### src/rtl/rhd_spi_responder.sv
// rhd_spi_responder
//   Chip-side RHD2164-style SPI responder. Samples SCLK/CS/MOSI in the clk
//   domain, decodes 16-bit commands and returns each result on MISO two
//   frames later through a two-stage result pipeline.
//   Optional build macro: RHD_SAMPLE_COUNTER_EN adds a 16-bit sample counter
//   that is added to every CONVERT result.

module rhd_spi_responder #(
    parameter logic [15:0] STARTING_SEED = 16'd0,
    parameter logic [7:0]  CHIP_ID       = 8'd4,
    parameter logic [7:0]  NUM_AMPS      = 8'h40,
    parameter int          SYNC_STAGES   = 2
) (
    input  logic        clk,
    input  logic        rst,
    input  logic        SCLK,
    input  logic        CS,
    input  logic        MOSI,
    output logic        MISO,
    output logic        frame_done,
    output logic        frame_error,
    output logic [15:0] cmd_out
);

    logic [SYNC_STAGES-1:0] sclk_sync;
    logic [SYNC_STAGES-1:0] cs_sync;
    logic [SYNC_STAGES-1:0] mosi_sync;
    logic        sclk_s;
    logic        cs_s;
    logic        mosi_s;
    logic        sclk_prev;
    logic        cs_prev;
    logic        in_frame;
    logic        sclk_rise;
    logic        sclk_fall;
    logic        cs_fall;
    logic        cs_rise;
    logic        accept;
    logic [4:0]  bit_cnt;
    logic [15:0] rx_shift;
    logic [15:0] tx_shift;
    logic [15:0] res_q1;
    logic [15:0] res_q2;
    logic [15:0] dec_result;
    logic [15:0] conv_offset;
    logic [5:0]  addr_field;
    logic [7:0]  rd_val;
    logic [7:0]  regs [0:17];

    // Bring the SPI pins into the clk domain and keep one delayed copy for edge detection
    always_ff @(posedge clk) begin
        if (rst) begin
            sclk_sync <= '0;
            cs_sync   <= '1;
            mosi_sync <= '0;
            sclk_prev <= 1'b0;
            cs_prev   <= 1'b1;
        end else begin
            sclk_sync <= {sclk_sync[SYNC_STAGES-2:0], SCLK};
            cs_sync   <= {cs_sync[SYNC_STAGES-2:0], CS};
            mosi_sync <= {mosi_sync[SYNC_STAGES-2:0], MOSI};
            sclk_prev <= sclk_s;
            cs_prev   <= cs_s;
        end
    end

    assign sclk_s = sclk_sync[SYNC_STAGES-1];
    assign cs_s   = cs_sync[SYNC_STAGES-1];
    assign mosi_s = mosi_sync[SYNC_STAGES-1];

    // SCLK edges count only while CS was low on both samples, so an edge that
    // coincides with the CS fall is dropped and the CS fall wins.
    assign in_frame  = ~cs_s & ~cs_prev;
    assign sclk_rise = in_frame & sclk_s & ~sclk_prev;
    assign sclk_fall = in_frame & ~sclk_s & sclk_prev;
    assign cs_fall   = cs_prev & ~cs_s;
    assign cs_rise   = ~cs_prev & cs_s;
    assign accept    = cs_rise & (bit_cnt == 5'd16);
    assign addr_field = rx_shift[13:8];

    // Shift command bits in on SCLK rise and result bits out on SCLK fall
    always_ff @(posedge clk) begin
        if (rst) begin
            rx_shift <= '0;
            tx_shift <= '0;
            bit_cnt  <= '0;
            MISO     <= 1'b0;
        end else if (cs_fall) begin
            bit_cnt  <= '0;
            tx_shift <= res_q2;
            MISO     <= res_q2[15];
        end else begin
            if (sclk_rise) begin
                rx_shift <= {rx_shift[14:0], mosi_s};
                if (bit_cnt != 5'd17) begin
                    bit_cnt <= bit_cnt + 5'd1;
                end
            end
            if (sclk_fall) begin
                tx_shift <= {tx_shift[14:0], 1'b0};
                MISO     <= tx_shift[14];
            end
        end
    end

    // On CS rise accept a full frame (advance pipeline) or flag a short/long one
    always_ff @(posedge clk) begin
        if (rst) begin
            cmd_out     <= '0;
            res_q1      <= '0;
            res_q2      <= '0;
            frame_done  <= 1'b0;
            frame_error <= 1'b0;
        end else begin
            frame_done  <= accept;
            frame_error <= cs_rise & ~accept;
            if (accept) begin
                cmd_out <= rx_shift;
                res_q2  <= res_q1;
                res_q1  <= dec_result;
            end
        end
    end

    // Commit WRITE commands to the RW registers when the frame is accepted
    always_ff @(posedge clk) begin
        if (rst) begin
            for (int i = 0; i < 18; i++) begin
                regs[i] <= 8'h00;
            end
        end else if (accept && rx_shift[15:14] == 2'b10 && addr_field <= 6'd17) begin
            regs[addr_field[4:0]] <= rx_shift[7:0];
        end
    end

`ifdef RHD_SAMPLE_COUNTER_EN
    logic [15:0] sample_cnt;

    // Count accepted CONVERTs of channel 0; CLEAR restarts the count
    always_ff @(posedge clk) begin
        if (rst) begin
            sample_cnt <= '0;
        end else if (accept && rx_shift == 16'h6A00) begin
            sample_cnt <= '0;
        end else if (accept && rx_shift[15:8] == 8'h00) begin
            sample_cnt <= sample_cnt + 16'd1;
        end
    end

    assign conv_offset = sample_cnt;
`else
    assign conv_offset = 16'd0;
`endif

    // Register map seen by READ
    always_comb begin
        rd_val = 8'h00;
        if (addr_field <= 6'd17) begin
            rd_val = regs[addr_field[4:0]];
        end else begin
            case (addr_field)
                6'd40:   rd_val = 8'h49;  // I
                6'd41:   rd_val = 8'h4E;  // N
                6'd42:   rd_val = 8'h54;  // T
                6'd43:   rd_val = 8'h41;  // A
                6'd44:   rd_val = 8'h4E;  // N
                6'd60:   rd_val = 8'h01;
                6'd61:   rd_val = 8'h00;
                6'd62:   rd_val = NUM_AMPS;
                6'd63:   rd_val = CHIP_ID;
                default: rd_val = 8'h00;
            endcase
        end
    end

    // Result of the command currently held in rx_shift
    always_comb begin
        dec_result = 16'h0000;
        case (rx_shift[15:14])
            2'b00:   dec_result = STARTING_SEED + {10'd0, addr_field} + conv_offset;
            2'b01:   dec_result = 16'h0000;  // CALIBRATE, CLEAR and unknown
            2'b10:   dec_result = {8'hFF, rx_shift[7:0]};
            default: dec_result = {8'h00, rd_val};
        endcase
    end

endmodule

### config.mk
export PLATFORM = ihp-sg13g2
export DESIGN_NAME = rhd_spi_responder
export DESIGN_NICKNAME = d
export VERILOG_FILES = /design/src/rtl/rhd_spi_responder.sv
export SDC_FILE = /design/constraint.sdc
export NUM_CORES = 1
export LEC_CHECK = 0
export ABC_AREA = 1
export ABC_CLOCK_PERIOD_IN_PS = 1700
export BUFFER_PORTS_ARGS = -buffer_cell sg13g2_buf_2
export CAP_MARGIN = 5
export CORE_MARGIN = 20
export CORE_UTILIZATION = 55
export CTS_CLUSTER_SIZE = 8
export DETAILED_ROUTE_END_ITERATION = 16
export PLACE_DENSITY = 0.77
export REMOVE_ABC_BUFFERS = 1
export SLEW_MARGIN = 30
export SYNTH_ARGS = -nofsm -noshare
export SYNTH_HDL_FRONTEND = slang
export SYNTH_SLANG_ARGS = --single-unit
### constraint.sdc
create_clock -name clk -period 1.7 [get_ports clk]
set_input_delay 0.255 -clock clk [delete_from_list [all_inputs] [get_ports clk]]
set_output_delay 0.255 -clock clk [all_outputs]
set_load 0.01 [all_outputs]
# Word-level counts from Yosys, hierarchy flattened
# Memories as Yosys holds them, arrays and structs flattened. A register that Yosys moved wholly into a read port is not among the register bits.
# Cells that the tools add are included.
# word_totals
reg_bits,95
mem_bits_rw,144
in_bits,5
output_inout_bits,19
word_cells,70
n_memories,1
# mem_list
memory,depth,word_bits,rd,rd_clocked_by_memory_dff,wr,line_no,rtl
regs,18,8,1,1,18,48,logic [7:0] regs [0:17];
# classes
add_sub_neg,1
order_cmp,1
eq_ne,12
mux,17
bitwise,15
n_reduce_logical,9
# ops
op,n
$pmux W7 S7,1
$eq A6 B6 Y1 const B,8
$pmux W16 S3,1
$mux W15,2
$mux W8,2
$mux W5,3
$and A1 B1 Y1,9
$mux W1,8
$reduce_or A8 Y1,1
$le A6 B5 Y1 const B,1
$not A1 Y1,6
$add A5 B1 Y5 const B,1
$eq A5 B5 Y1 const B,1
$ne A5 B5 Y1 const B,1
$reduce_and A2 Y1,2
$reduce_or A2 Y1,2
$eq A2 B1 Y1 const B,1
$eq A2 B2 Y1 const B,1
$logic_and A1 B1 Y1,2
$logic_not A2 Y1,1
$reduce_bool A2 Y1,1

# Longest topological paths before layout
# Gate-level depths: netlist (run 1).
# logic_depth
word_depth,10
depth_mapped,13
ltp_nobuf,12

# Worst setup path after synthesis (run 1)
# Ideal clock, no wire load.
# synth_timing
path_type,register -> register
from,register bit_cnt[1]
to,memory regs[6][7]
arrival_time_ns,1.158
required_ns,1.570
path_slack_ns,0.412
path_stages_with_launch,12
path_buffers,1
synth_period_minus_slack_ns,1.288
cell_sequence,dfrbpq_1 nand2b_2 nor3_2 nand2_2 nor2_2 nand2_2 nor2_2 nand2_2 nor2_2 nand2_2 buf_4 o21ai_1
# synth_rtl
item,line_no,rtl
from (decl),39,logic [4:0] bit_cnt;
from (signal assigned),96,bit_cnt <= bit_cnt + 5'd1;
to (decl),48,

==> impl_metrics.sql, run 1 <==
INSERT INTO impl_metrics (metric_group, metric, value, unit) VALUES
('status', 'status', 'finished, final reports clean', ''),
('setup_path', 'worst_r2r_startpoint', 'bit_cnt[1]$_SDFFE_PP0P_', ''),
('grt', 'most_used_layer_global_route', 'Metal2', ''),
('cells_and_area', 'final_util', '67.9', '%'),
('setup_path', 'cpMaxStageDelayCell', 'sg13g2_inv_1', ''),
('clock_network', 'ctsLongestPathBuffers', '3', ''),
('clock_network', 'number_of_clock_sinks', '230', ''),
('cells_and_area', 'fraction_of_layout_instances_using_a_drive_strength_above_1', '7.40', '%'),
('sta', 'report.final.slew_viol_count', '0', ''),
('yosys', 'flop_and_latch_count_out_of_synthesis', '230', ''),
('grt', 'grt_start_max_net_pins', '9', ''),
('grt', 'grt_use_total', '9.88', '%'),
('grt', 'grt_first_pass_wirelength', '60700', 'um'),
('setup_path', 'worstPathCellList', 'nand2b_2 -> nor3_2 -> nand2_2 -> nor2_2 -> nand2_2 -> nor2_2 -> inv_2 -> nor2_1 -> inv_1 -> o21ai_1', ''),
('yosys', 'synth-seq-area-share', '57.2', '%'),
('die', 'boundaryPins', '24', ''),
('die', 'floorplan.die.height', '229', 'um'),
('yosys', 'syn-instance-count', '1235', ''),
('setup_path', 'crit_path_max_incr_delay', '0.23', 'ns'),
('power_and_ir_drop', 'sequentialPowerShare', '60.2', '%'),
('clock_network', 'htreeDepth', '3', ''),
('sta', 'timing_hold_violations_final', '0', ''),
('yosys', 'synth_area', '19700', 'sq um'),
('clock_network', 'worst_skew_pair.late_latency', '0.29', 'ns'),
('grt', 'grt_use_metal3', '16.8', '%'),
('placement', 'gp_routability_congestion', '0.486', ''),
('sta', 'rsz0062_at_grt', 'false', ''),
('yosys', 'synthFlopType', 'sg13g2_dfrbpq_1', ''),
('sta', 'max_clock_freq', '0.628', 'GHz'),
('yosys', 'synth_cell_type_count', '30', ''),
('die', 'initial_utilization', '56.3', '%'),
('sta', 'slew_headroom', '79.9', '%'),
('placement', 'number_of_i_o_port_buffers', '23', ''),
('die', 'num_rows', '49', ''),
('cells_and_area', 'stdcell_area', '23800', 'sq um'),
('drt', 'post_drt_wl_per_cell', '24.5', 'um'),
('setup_path', 'worst_setup_path_startpoint', 'bit_cnt[1]$_SDFFE_PP0P_', ''),
('yosys', 'synth_area_per_cell', '16.0', 'sq um'),
('sta', 'fin_crit', '1.59', 'ns'),
('sta', 'drv_fanout', '0', ''),
('setup_path', 'critPathMaxFanout', '8', ''),
('cells_and_area', 'antennaDiodeCount', '0', ''),
('grt', 'grt.metal4_usage', '0', '%'),
('sta', 'measured_slew_at_the_worst_slew_check_pin', '0.505', 'ns'),
('power_and_ir_drop', 'power.combinational.fraction', '1.6', '%'),
('grt', 'leftover_overflow_at_the_end_of_global_routing', '0', ''),
('placement', 'dp.final_hpwl', '29500', 'um'),
('clock_network', 'number_of_buffers_created_by_cts', '38', ''),
('power_and_ir_drop', 'p_leak', '831', 'nW'),
('setup_path', 'worst_setup_path_end_kind', 'flop', ''),
('grt', 'grt_pass1_vias', '9174', ''),
('drt', 'drt-vias-per-instance', '5.78', ''),
('die', 'overall_die_area', '52600', 'sq um'),
('sta', 'skew', '0.00969', 'ns'),
('clock_network', 'ctsHoldBuffers', '0', ''),
('placement', 'placed_area', '22000', 'sq um'),
('setup_path', 'setup.worst_path.class', 'reg -> reg', ''),
('setup_path', 'crit-reg2reg-capture', 'regs[9][2]$_SDFFCE_PN0P_', ''),
('grt', 'number_of_antenna_violations_at_the_first_check_in_global_routing', '0', ''),
('setup_path', 'regToRegSetupSlack', '0.11', 'ns'),
('worst_hold_path', 'worstHoldPathType', 'in -> reg', ''),
('yosys', 'synthMostInstantiatedCell', 'sg13g2_o21ai_1', ''),
('setup_path', 'cp.buffers_inverters', '2', ''),
('setup_path', 'reg2reg_depth', '10', ''),
('power_and_ir_drop', 'pwr_density_cell', '514', 'nW/um^2'),
('run', 'drv.max_cap_violation_count', '0', ''),
('sta', 'finalCritPeriodShare', '93.7', '%'),
('yosys', 'synth.area.top_cells', 'sg13g2_dfrbpq_1 (57%), sg13g2_o21ai_1 (11%), sg13g2_nand2_1 (6.4%), sg13g2_nand3_1 (5.8%), sg13g2_a21oi_1 (4.4%)', ''),
('yosys', 'yosys-top-cells-count', 'sg13g2_o21ai_1 (232), sg13g2_dfrbpq_1 (230), sg13g2_nand2_1 (174)', ''),
('power_and_ir_drop', 'pwr-share-clk', '38.3', '%'),
('drt', 'via_count', '9217', '');
==> per-stage QoR <==
step	hold slack, ns	std cells	TNS (ns)	setup WS (ns)	power, mW
finish	0.122	1594	0	0.108	12.2
global route	0.0855	1594	0	0.000876	12.5
CTS	0.0989	1585	0	0.0728	12.3
detailed placement	0.253	1543	0	0.111	7.60
global placement	0.248	1543	0	0.150	7.60
floorplan	0.243	1389	-21.08	-0.627	7.54
==> registers in the layout, summed over array words and instances, names as in the netlist, named ones only <==
signal       count
frame_error      1
sclk_sync        2
mosi_sync        2
regs           144
MISO             1
rx_shift        16
res_q1           9
sclk_prev        1
cmd_out         16
tx_shift        15
cs_sync          2
frame_done       1
bit_cnt          5
res_q2           9
cs_prev          1
==> final cells by class <==
cell class                 count  area (sq um)
clock buffer                  41          1660
clock inverter                 1          7.26
fill                        1688         11200
inverter                      97           535
multi-input combinational    832          7290
sequential                   230         11300
tie                          230          1670
timing repair buffer         163          1360
==> power groups by stage <==
stage                     clock [mW]  sequential, mW  combinational, mW
after CTS                       4.73            7.36              0.179
final                           4.68            7.36              0.191
after global routing            4.91            7.36              0.218
after floorplan                    0            7.42              0.122
after detailed placement           0            7.42              0.177
after global placement             0            7.42              0.176
==> how the worst min path moves through the flow <==
stage	start	endpoint	slack [ns]	depth (start not counted)
floorplan	mosi_sync[0]$_SDFF_PP0_	mosi_sync[1]$_SDFF_PP0_	0.24	1
global placement	sclk_sync[0]$_SDFF_PP0_	sclk_sync[1]$_SDFF_PP0_	0.25	1
detailed placement	mosi_sync[0]$_SDFF_PP0_	mosi_sync[1]$_SDFF_PP0_	0.25	1
CTS	SCLK	sclk_sync[0]$_SDFF_PP0_	0.1	2
global route	SCLK	sclk_sync[0]$_SDFF_PP0_	0.09	2
finish	SCLK	sclk_sync[0]$_SDFF_PP0_	0.12	2
==> per-layer routing <==
layer   share of wire [%]  up-vias  wire, um
Metal1                  -     4825         -
Metal2                 51     4187     19800
Metal3                 46      203     18000
Metal4                3.2        2      1250
Metal5              0.072        -        28
==> placed cells by master (no fill, tap or decap), drive strengths merged, types with 4 or more instances in the layout <==
| cell | n |
|---|---|
| o21ai | 232 |
| dfrbpq | 230 |
| tiehi | 230 |
| buf | 204 |
| nand2 | 186 |
| nand3 | 126 |
| inv | 98 |
| a21oi | 96 |
| nor2 | 73 |
| nand2b | 53 |
| a22oi | 14 |
| nor3 | 14 |
| nor2b | 12 |
| and3 | 7 |
| a221oi | 5 |
| nand4 | 4 |
==> what timing repair did <==
action	in CTS	in global routing
setup buffers	0	9
resized for setup	0	5
setup endpoints to repair	0	74
==> kinds of logic after synthesis <==
family / synth area share (%)
other cells: 0.0368
flops: 57.2
buf+inv: 5.87
simple gates: 20.4
xor+xnor: 0.0736
compound gates: 16.4
No activity file was read; power rests on OpenSTA's default activity.
==> inputs of run 2 (changes only) <==
SETUP_SLACK_MARGIN = 0.3   (was default)
==> run 2 against run 1 <==
Net effect:
- the flow now finishes with violations (setup timing)
- sequential cell count is the same
- global-route usage up 0.24 points
- clock power about the same
- critical path type unchanged
==> impl_metrics.sql, run 2 (synthesis results as in run 1) <==
INSERT INTO impl_metrics (metric_group, metric, value, unit) VALUES
('die', 'placeableCoreArea', '35000', 'sq um'),
('drt', 'antenna_violating_nets_post_route', '0', ''),
('run', 'drv.max_cap_violation_count', '0', ''),
('clock_network', 'ctsHoldBuffers', '0', ''),
('drt', 'post_drt_wl_per_cell', '25.7', 'um'),
('grt', 'grt_use_total', '10.1', '%'),
('drt', 'drc', '0', ''),
('cells_and_area', 'final_cell_mix', 'sg13g2_o21ai_1 (232), sg13g2_tiehi (230), sg13g2_dfrbpq_1 (224), sg13g2_nand2_1 (141), sg13g2_nand3_1 (126)', ''),
('cells_and_area', 'fill_cells', '1529', ''),
('sta', 'fin_crit', '1.72', 'ns'),
('placement', 'preCtsSetupSlack', '0.111', 'ns'),
('sta', 'totalNegativeSetupSlack', '-0.0167', 'ns'),
('setup_path', 'timing.critical_path.from_type', 'flop', ''),
('drt', 'via_count', '9751', ''),
('setup_path', 'crit-reg2reg-capture', 'res_q1[14]$_SDFFE_PP0P_', ''),
('sta', 'report.final.slew_viol_count', '0', ''),
('cells_and_area', 'post_layout_nonfiller_instances', '1654', ''),
('power_and_ir_drop', 'pwr_density_cell', '488', 'nW/um^2'),
('clock_network', 'number_of_clock_sinks', '230', ''),
('sta', 'timing.final.ws_setup', '-0.0167', 'ns'),
('status', 'failed_checks', 'setup timing', ''),
('die', 'tap-cell-count', '0', ''),
('power_and_ir_drop', 'peakVddDrop', '8340', 'uV'),
('setup_path', 'cp.arrival', '1.89', 'ns'),
('cells_and_area', 'top_regs', 'regs (144), cmd_out (16), rx_shift (16)', ''),
('status', 'status', 'finished, violations left', ''),
('setup_path', 'regToRegSetupSlack', '-0.02', 'ns'),
('sta', 'final-setup-viol-count', '1', ''),
('die', 'floorplan.die.height', '229', 'um'),
('drt', 'drt_pass1_iterations', '4', ''),
('cells_and_area', 'antennaDiodeCount', '0', ''),
('clock_network', 'tritoncts', 'done', ''),
('setup_path', 'reg2reg_depth', '19', ''),
('cells_and_area', 'layout.area.seq', '11300', 'sq um'),
('sta', 'measured_slew_at_the_worst_slew_check_pin', '0.308', 'ns'),
('cells_and_area', 'syn2layout_area_growth', '27.6', '%'),
('setup_path', 'setup.worst_path.class', 'reg -> reg', ''),
('sta', 'rsz0062_at_grt', 'true', ''),
('setup_path', 'worst_setup_path_startpoint', 'cs_sync[1]$_SDFF_PP1_', ''),
('drt', 'routed_wl', '42400', 'um'),
('sta', 'max_clock_freq', '0.583', 'GHz'),
('clock_network', 'number_of_buffers_created_by_cts', '38', ''),
('grt', 'grt_start_max_net_pins', '9', ''),
('setup_path', 'worst_r2r_startpoint', 'cs_sync[1]$_SDFF_PP1_', ''),
('clock_network', 'worst_skew_pair.late_latency', '0.29', 'ns'),
('placement', 'gp_routability_congestion', '0.486', ''),
('sta', 'slew_headroom', '87.7', '%'),
('cells_and_area', 'largest_register', 'regs', ''),
('setup_path', 'worstSetupEndpoint', 'res_q1[14]$_SDFFE_PP0P_', ''),
('sta', 'timing_hold_violations_final', '0', ''),
('placement', 'place.detailed.instances', '1543', ''),
('grt', 'grt_pass1_vias', '9360', ''),
('drt', 'first_iter_violations', '588', ''),
('clock_network', 'htreeDepth', '3', ''),
('die', 'num_rows', '49', ''),
('drt', 'drt-vias-per-instance', '5.90', ''),
('grt', 'grt_first_pass_wirelength', '62200', 'um'),
('cells_and_area', 'footprint_of_the_multi_input_gates', '7510', 'sq um'),
('placement', 'dp.final_hpwl', '29500', 'um'),
('die', 'floorplan.die.width', '229', 'um'),
('setup_path', 'critPathRequiredTime', '1.87', 'ns'),
('worst_hold_path', 'worstHoldPathType', 'in -> reg', ''),
('sta', 'drv_fanout', '0', ''),
('clock_network', 'clk_root_buffer_cell', 'sg13g2_buf_8', ''),
('sta', 'finalCritPeriodShare', '101', '%'),
('clock_network', 'path_clk_slew', '0.03', 'ns'),
('clock_network', 'ctsLongestPathBuffers', '3', ''),
('sta', 'skew', '0.0134', 'ns'),
('placement', 'placed_area', '22000', 'sq um'),
('die', 'overall_die_area', '52600', 'sq um'),
('placement', 'number_of_i_o_port_buffers', '23', ''),
('grt', 'number_of_antenna_violations_at_the_first_check_in_global_routing', '0', ''),
('setup_path', 'critPathMaxFanout', '4', ''),
('cells_and_area', 'layout.nets', '1657', ''),
('cells_and_area', 'fraction_of_layout_instances_using_a_drive_strength_above_1', '16.0', '%'),
('die', 'boundaryPins', '24', ''),
('setup_path', 'worst_setup_path_end_kind', 'flop', ''),
('die', 'initial_utilization', '56.3', '%'),
('cells_and_area', 'largest_register_ff_count', '144', ''),
('power_and_ir_drop', 'p_total', '12.3', 'mW'),
('grt', 'leftover_overflow_at_the_end_of_global_routing', '0', ''),
('cells_and_area', 'stdcell_area', '25100', 'sq um'),
('power_and_ir_drop', 'p_leak', '791', 'nW'),
('cells_and_area', 'layout.cells.most_common', 'sg13g2_o21ai_1', '');
run 2: cell types whose count changed in the layout (fill, tap and decap cells not counted), sizes merged:
cell and delta:
buf +60
run 2: what timing repair did:
action | CTS | global route
resized for setup | 92 | 111
setup endpoints to repair | 161 | 171
setup buffers | 31 | 38
pin swaps | 7 | 34
endpoints found under the hold margin | 0 | 0
run 2: power by group:
part	switching (mW)	internal, mW	total, mW
registers	0.00800	7.36	7.36
logic	0.158	0.0462	0.204
clock network	1.58	3.12	4.70
run 2: layout make-up:
class	count	area share [%]
clock buffers	41	6.62
clock inverters	1	0.0289
inverters	97	2.31
multi-input cells	832	29.9
flip-flops and latches	230	44.8
tie cells	230	6.64
repair buffers	223	9.70
run 2: worst max-delay path, cell delays in order (launching register included):
cell and delay, ns:
sg13g2_dfrbpq_2 0.20, sg13g2_inv_2 0.06, sg13g2_nor3_2 0.11, sg13g2_nand2_2 0.08
sg13g2_nor2_2 0.08, sg13g2_nand2_2 0.07, sg13g2_buf_1 0.08, sg13g2_buf_1 0.08
sg13g2_buf_1 0.07, sg13g2_buf_1 0.08, sg13g2_buf_1 0.07, sg13g2_buf_1 0.07
sg13g2_buf_1 0.06, sg13g2_buf_1 0.07, sg13g2_buf_1 0.07, sg13g2_buf_1 0.08
sg13g2_buf_1 0.07, sg13g2_buf_1 0.08, sg13g2_buf_1 0.08, sg13g2_nand2_1 0.04
run 2: worst min-delay path by stage:
| stage | start | end | slack [ns] | cells after the start |
|---|---|---|---|---|
| 6_report | SCLK | sclk_sync[0]$_SDFF_PP0_ | 0.12 | 2 |
| 5_1_grt | SCLK | sclk_sync[0]$_SDFF_PP0_ | 0.09 | 2 |
| 4_1_cts | SCLK | sclk_sync[0]$_SDFF_PP0_ | 0.1 | 2 |
| 3_5_place_dp | mosi_sync[0]$_SDFF_PP0_ | mosi_sync[1]$_SDFF_PP0_ | 0.25 | 1 |
| 3_3_place_gp | sclk_sync[0]$_SDFF_PP0_ | sclk_sync[1]$_SDFF_PP0_ | 0.25 | 1 |
| 2_1_floorplan | mosi_sync[0]$_SDFF_PP0_ | mosi_sync[1]$_SDFF_PP0_ | 0.24 | 1 |
run 2: stage by stage:
stage | util [%] | hold WS, ns
4_1_cts | 69.4 | 0.0989
3_5_place_dp | 62.9 | 0.253
2_1_floorplan | - | 0.243
5_1_grt | 71.8 | 0.0882
6_report | 71.8 | 0.120
3_3_place_gp | 62.9 | 0.248
run 2: metal layers:
layer   GRT usage, %  wire [um]
Metal4        0.0252       2360
Metal2          24.2      21300
Metal3          17.0      18700
Metal5             0         12
==> inputs of run 3 (changes only) <==
==> constraint.sdc (replaced) <==
create_clock -name clk -period 1.7 [get_ports clk]
set_input_delay 0.085 -clock clk [delete_from_list [all_inputs] [get_ports clk]]
set_output_delay 0.085 -clock clk [all_outputs]
set_load 0.01 [all_outputs]
==> run 3 against run 2 <==
Net effect:
- the run now ends clean
- via count down 0.65%
- hold slack better by 0.13 ns
- power grew 0.12%
- clock skew down 0.0031 ns
- final area fell by 1.5%
- non-clock buffer count shrank 27
- sequential power about the same
- first-iteration DRC count rose by 0.17%
- critical path type unchanged
==> impl_metrics.sql, run 3 (synthesis results as in run 1) <==
INSERT INTO impl_metrics (metric_group, metric, value, unit) VALUES
('run', 'drv.max_cap_violation_count', '0', ''),
('die', 'num_rows', '49', ''),
('setup_path', 'cp.arrival', '1.73', 'ns'),
('cells_and_area', 'footprint_of_the_multi_input_gates', '7420', 'sq um'),
('sta', 'slew_headroom', '86.3', '%'),
('sta', 'finalCritPeriodShare', '92.1', '%'),
('sta', 'drv_fanout', '0', ''),
('clock_network', 'worst_skew_pair.late_latency', '0.30', 'ns'),
('drt', 'drt_pass1_iterations', '4', ''),
('placement', 'dp.final_hpwl', '29500', 'um'),
('placement', 'gp_routability_congestion', '0.503', ''),
('die', 'initial_utilization', '56.3', '%'),
('sta', 'timing.final.ws_setup', '0.135', 'ns'),
('grt', 'grt_first_pass_wirelength', '62200', 'um'),
('drt', 'drt-vias-per-instance', '5.95', ''),
('clock_network', 'htreeDepth', '3', ''),
('power_and_ir_drop', 'pwr_density_cell', '496', 'nW/um^2'),
('drt', 'first_iter_violations', '589', ''),
('die', 'tap-cell-count', '0', ''),
('setup_path', 'cpLargestDelayFamily', 'buffers and inverters', ''),
('status', 'status', 'finished, final reports clean', ''),
('grt', 'grt_use_total', '10.1', '%'),
('placement', 'number_of_i_o_port_buffers', '23', ''),
('cells_and_area', 'layout.area.seq', '11300', 'sq um'),
('setup_path', 'critPathMaxFanout', '2', ''),
('drt', 'via_count', '9688', ''),
('clock_network', 'ctsLongestPathBuffers', '3', ''),
('power_and_ir_drop', 'p_total', '12.3', 'mW'),
('drt', 'drc', '0', ''),
('setup_path', 'worstPathCellList', 'inv_1 -> nor3_2 -> buf_1 -> buf_1 -> buf_1 -> buf_1 -> buf_1 -> buf_1 -> buf_1 -> buf_1 -> buf_1 -> buf_1 -> buf_1 -> buf_1 -> a21oi_1 -> nand3_1 -> a21oi_1', ''),
('drt', 'post_drt_wl_per_cell', '25.2', 'um'),
('die', 'overall_die_area', '52600', 'sq um'),
('cells_and_area', 'top_regs', 'regs (144), cmd_out (16), rx_shift (16)', ''),
('cells_and_area', 'final_util', '70.7', '%'),
('cells_and_area', 'largest_register_ff_count', '144', ''),
('sta', 'timing_hold_violations_final', '0', ''),
('cells_and_area', 'fill_cells', '1625', ''),
('sta', 'rsz0062_at_grt', 'true', ''),
('cells_and_area', 'antennaDiodeCount', '0', ''),
('sta', 'totalNegativeSetupSlack', '0', 'ns'),
('setup_path', 'cpMaxStageDelayCell', 'sg13g2_dfrbpq_1', ''),
('cells_and_area', 'final_cell_mix', 'sg13g2_o21ai_1 (232), sg13g2_tiehi (230), sg13g2_dfrbpq_1 (222), sg13g2_nand2_1 (162), sg13g2_nand3_1 (126)', ''),
('power_and_ir_drop', 'peakVddDrop', '6150', 'uV'),
('sta', 'max_clock_freq', '0.639', 'GHz'),
('setup_path', 'cp.buffers_inverters', '13', ''),
('setup_path', 'worst_setup_path_end_kind', 'flop', ''),
('drt', 'routed_wl', '40900', 'um'),
('grt', 'leftover_overflow_at_the_end_of_global_routing', '0', ''),
('clock_network', 'tritoncts', 'done', ''),
('die', 'placeableCoreArea', '35000', 'sq um'),
('grt', 'number_of_antenna_violations_at_the_first_check_in_global_routing', '0', ''),
('sta', 'skew', '0.0103', 'ns'),
('sta', 'final.hold.worst_slack', '0.254', 'ns'),
('grt', 'grt_start_max_net_pins', '9', ''),
('power_and_ir_drop', 'p_leak', '790', 'nW'),
('cells_and_area', 'layout.cells.most_common', 'sg13g2_o21ai_1', ''),
('sta', 'measured_slew_at_the_worst_slew_check_pin', '0.345', 'ns'),
('cells_and_area', 'largest_register', 'regs', ''),
('die', 'boundaryPins', '24', ''),
('sta', 'fin_crit', '1.56', 'ns'),
('clock_network', 'path_clk_slew', '0.02', 'ns'),
('clock_network', 'clk_root_buffer_cell', 'sg13g2_buf_8', ''),
('cells_and_area', 'fraction_of_layout_instances_using_a_drive_strength_above_1', '13.3', '%'),
('setup_path', 'critPathRequiredTime', '1.87', 'ns'),
('cells_and_area', 'syn2layout_area_growth', '25.6', '%'),
('cells_and_area', 'layout.nets', '1630', ''),
('clock_network', 'number_of_buffers_created_by_cts', '38', ''),
('setup_path', 'timing.critical_path.from_type', 'flop', ''),
('setup_path', 'setup.worst_path.class', 'reg -> reg', ''),
('grt', 'grt_pass1_vias', '9446', ''),
('setup_path', 'crit_top_cell', 'sg13g2_buf_1', ''),
('setup_path', 'crit_path_max_incr_delay', '0.17', 'ns'),
('clock_network', 'number_of_clock_sinks', '230', ''),
('sta', 'final-setup-viol-count', '0', ''),
('sta', 'report.final.slew_viol_count', '0', ''),
('die', 'floorplan.die.width', '229', 'um'),
('die', 'floorplan.die.height', '229', 'um'),
('worst_hold_path', 'worstHoldPathType', 'reg -> reg', ''),
('drt', 'antenna_violating_nets_post_route', '0', ''),
('placement', 'preCtsSetupSlack', '0.0920', 'ns');
-- run 3: per-stage QoR --
| step | area, sq um | instances |
|---|---|---|
| detailed placement | 21900 | 1540 |
| floorplan | 20700 | 1389 |
| global route | 24800 | 1627 |
| finish | 24800 | 1627 |
| CTS | 24100 | 1600 |
| global placement | 21900 | 1540 |
-- run 3: layout make-up --
cell class,instances,share of cell area (%)
tie cells,230,6.74
clock buffers,41,6.72
inverters,97,2.35
multi-input cells,832,30.0
clock inverters,1,0.0293
repair buffers,196,8.61
flip-flops and latches,230,45.6
-- run 3: worst paths after layout --
path,startpoint,to,slack (ns),cells past startpoint
max,bit_cnt[4]$_SDFFE_PP0P_,bit_cnt[1]$_SDFFE_PP0P_,0.14,17
min,sclk_sync[0]$_SDFF_PP0_,sclk_sync[1]$_SDFF_PP0_,0.25,1
max reg2reg,bit_cnt[4]$_SDFFE_PP0P_,bit_cnt[1]$_SDFFE_PP0P_,0.14,17
min reg2reg,sclk_sync[0]$_SDFF_PP0_,sclk_sync[1]$_SDFF_PP0_,0.25,1
-- run 3: where the power goes --
| part | total (mW) | internal, mW | switching [mW] |
|---|---|---|---|
| clock network | 4.73 | 3.12 | 1.61 |
| registers | 7.36 | 7.36 | 0.00748 |
| logic | 0.194 | 0.0427 | 0.151 |
-- run 3: metal layers --
layer / wire [um] / vias up / track usage [%]
Metal5: 12 / - / 0
Metal4: 2080 / 2 / 0.0503
Metal3: 18200 / 366 / 16.6
Metal2: 20600 / 4432 / 24.4
Metal1: - / 4888 / -
-- run 3: repair_timing --
action                                  CTS  global route
pin swaps                                14            34
hold endpoints to repair                  4             0
setup buffers                            14            27
endpoints found under the setup margin  166           165
resized for setup                        77            96
hold buffers                              4             0
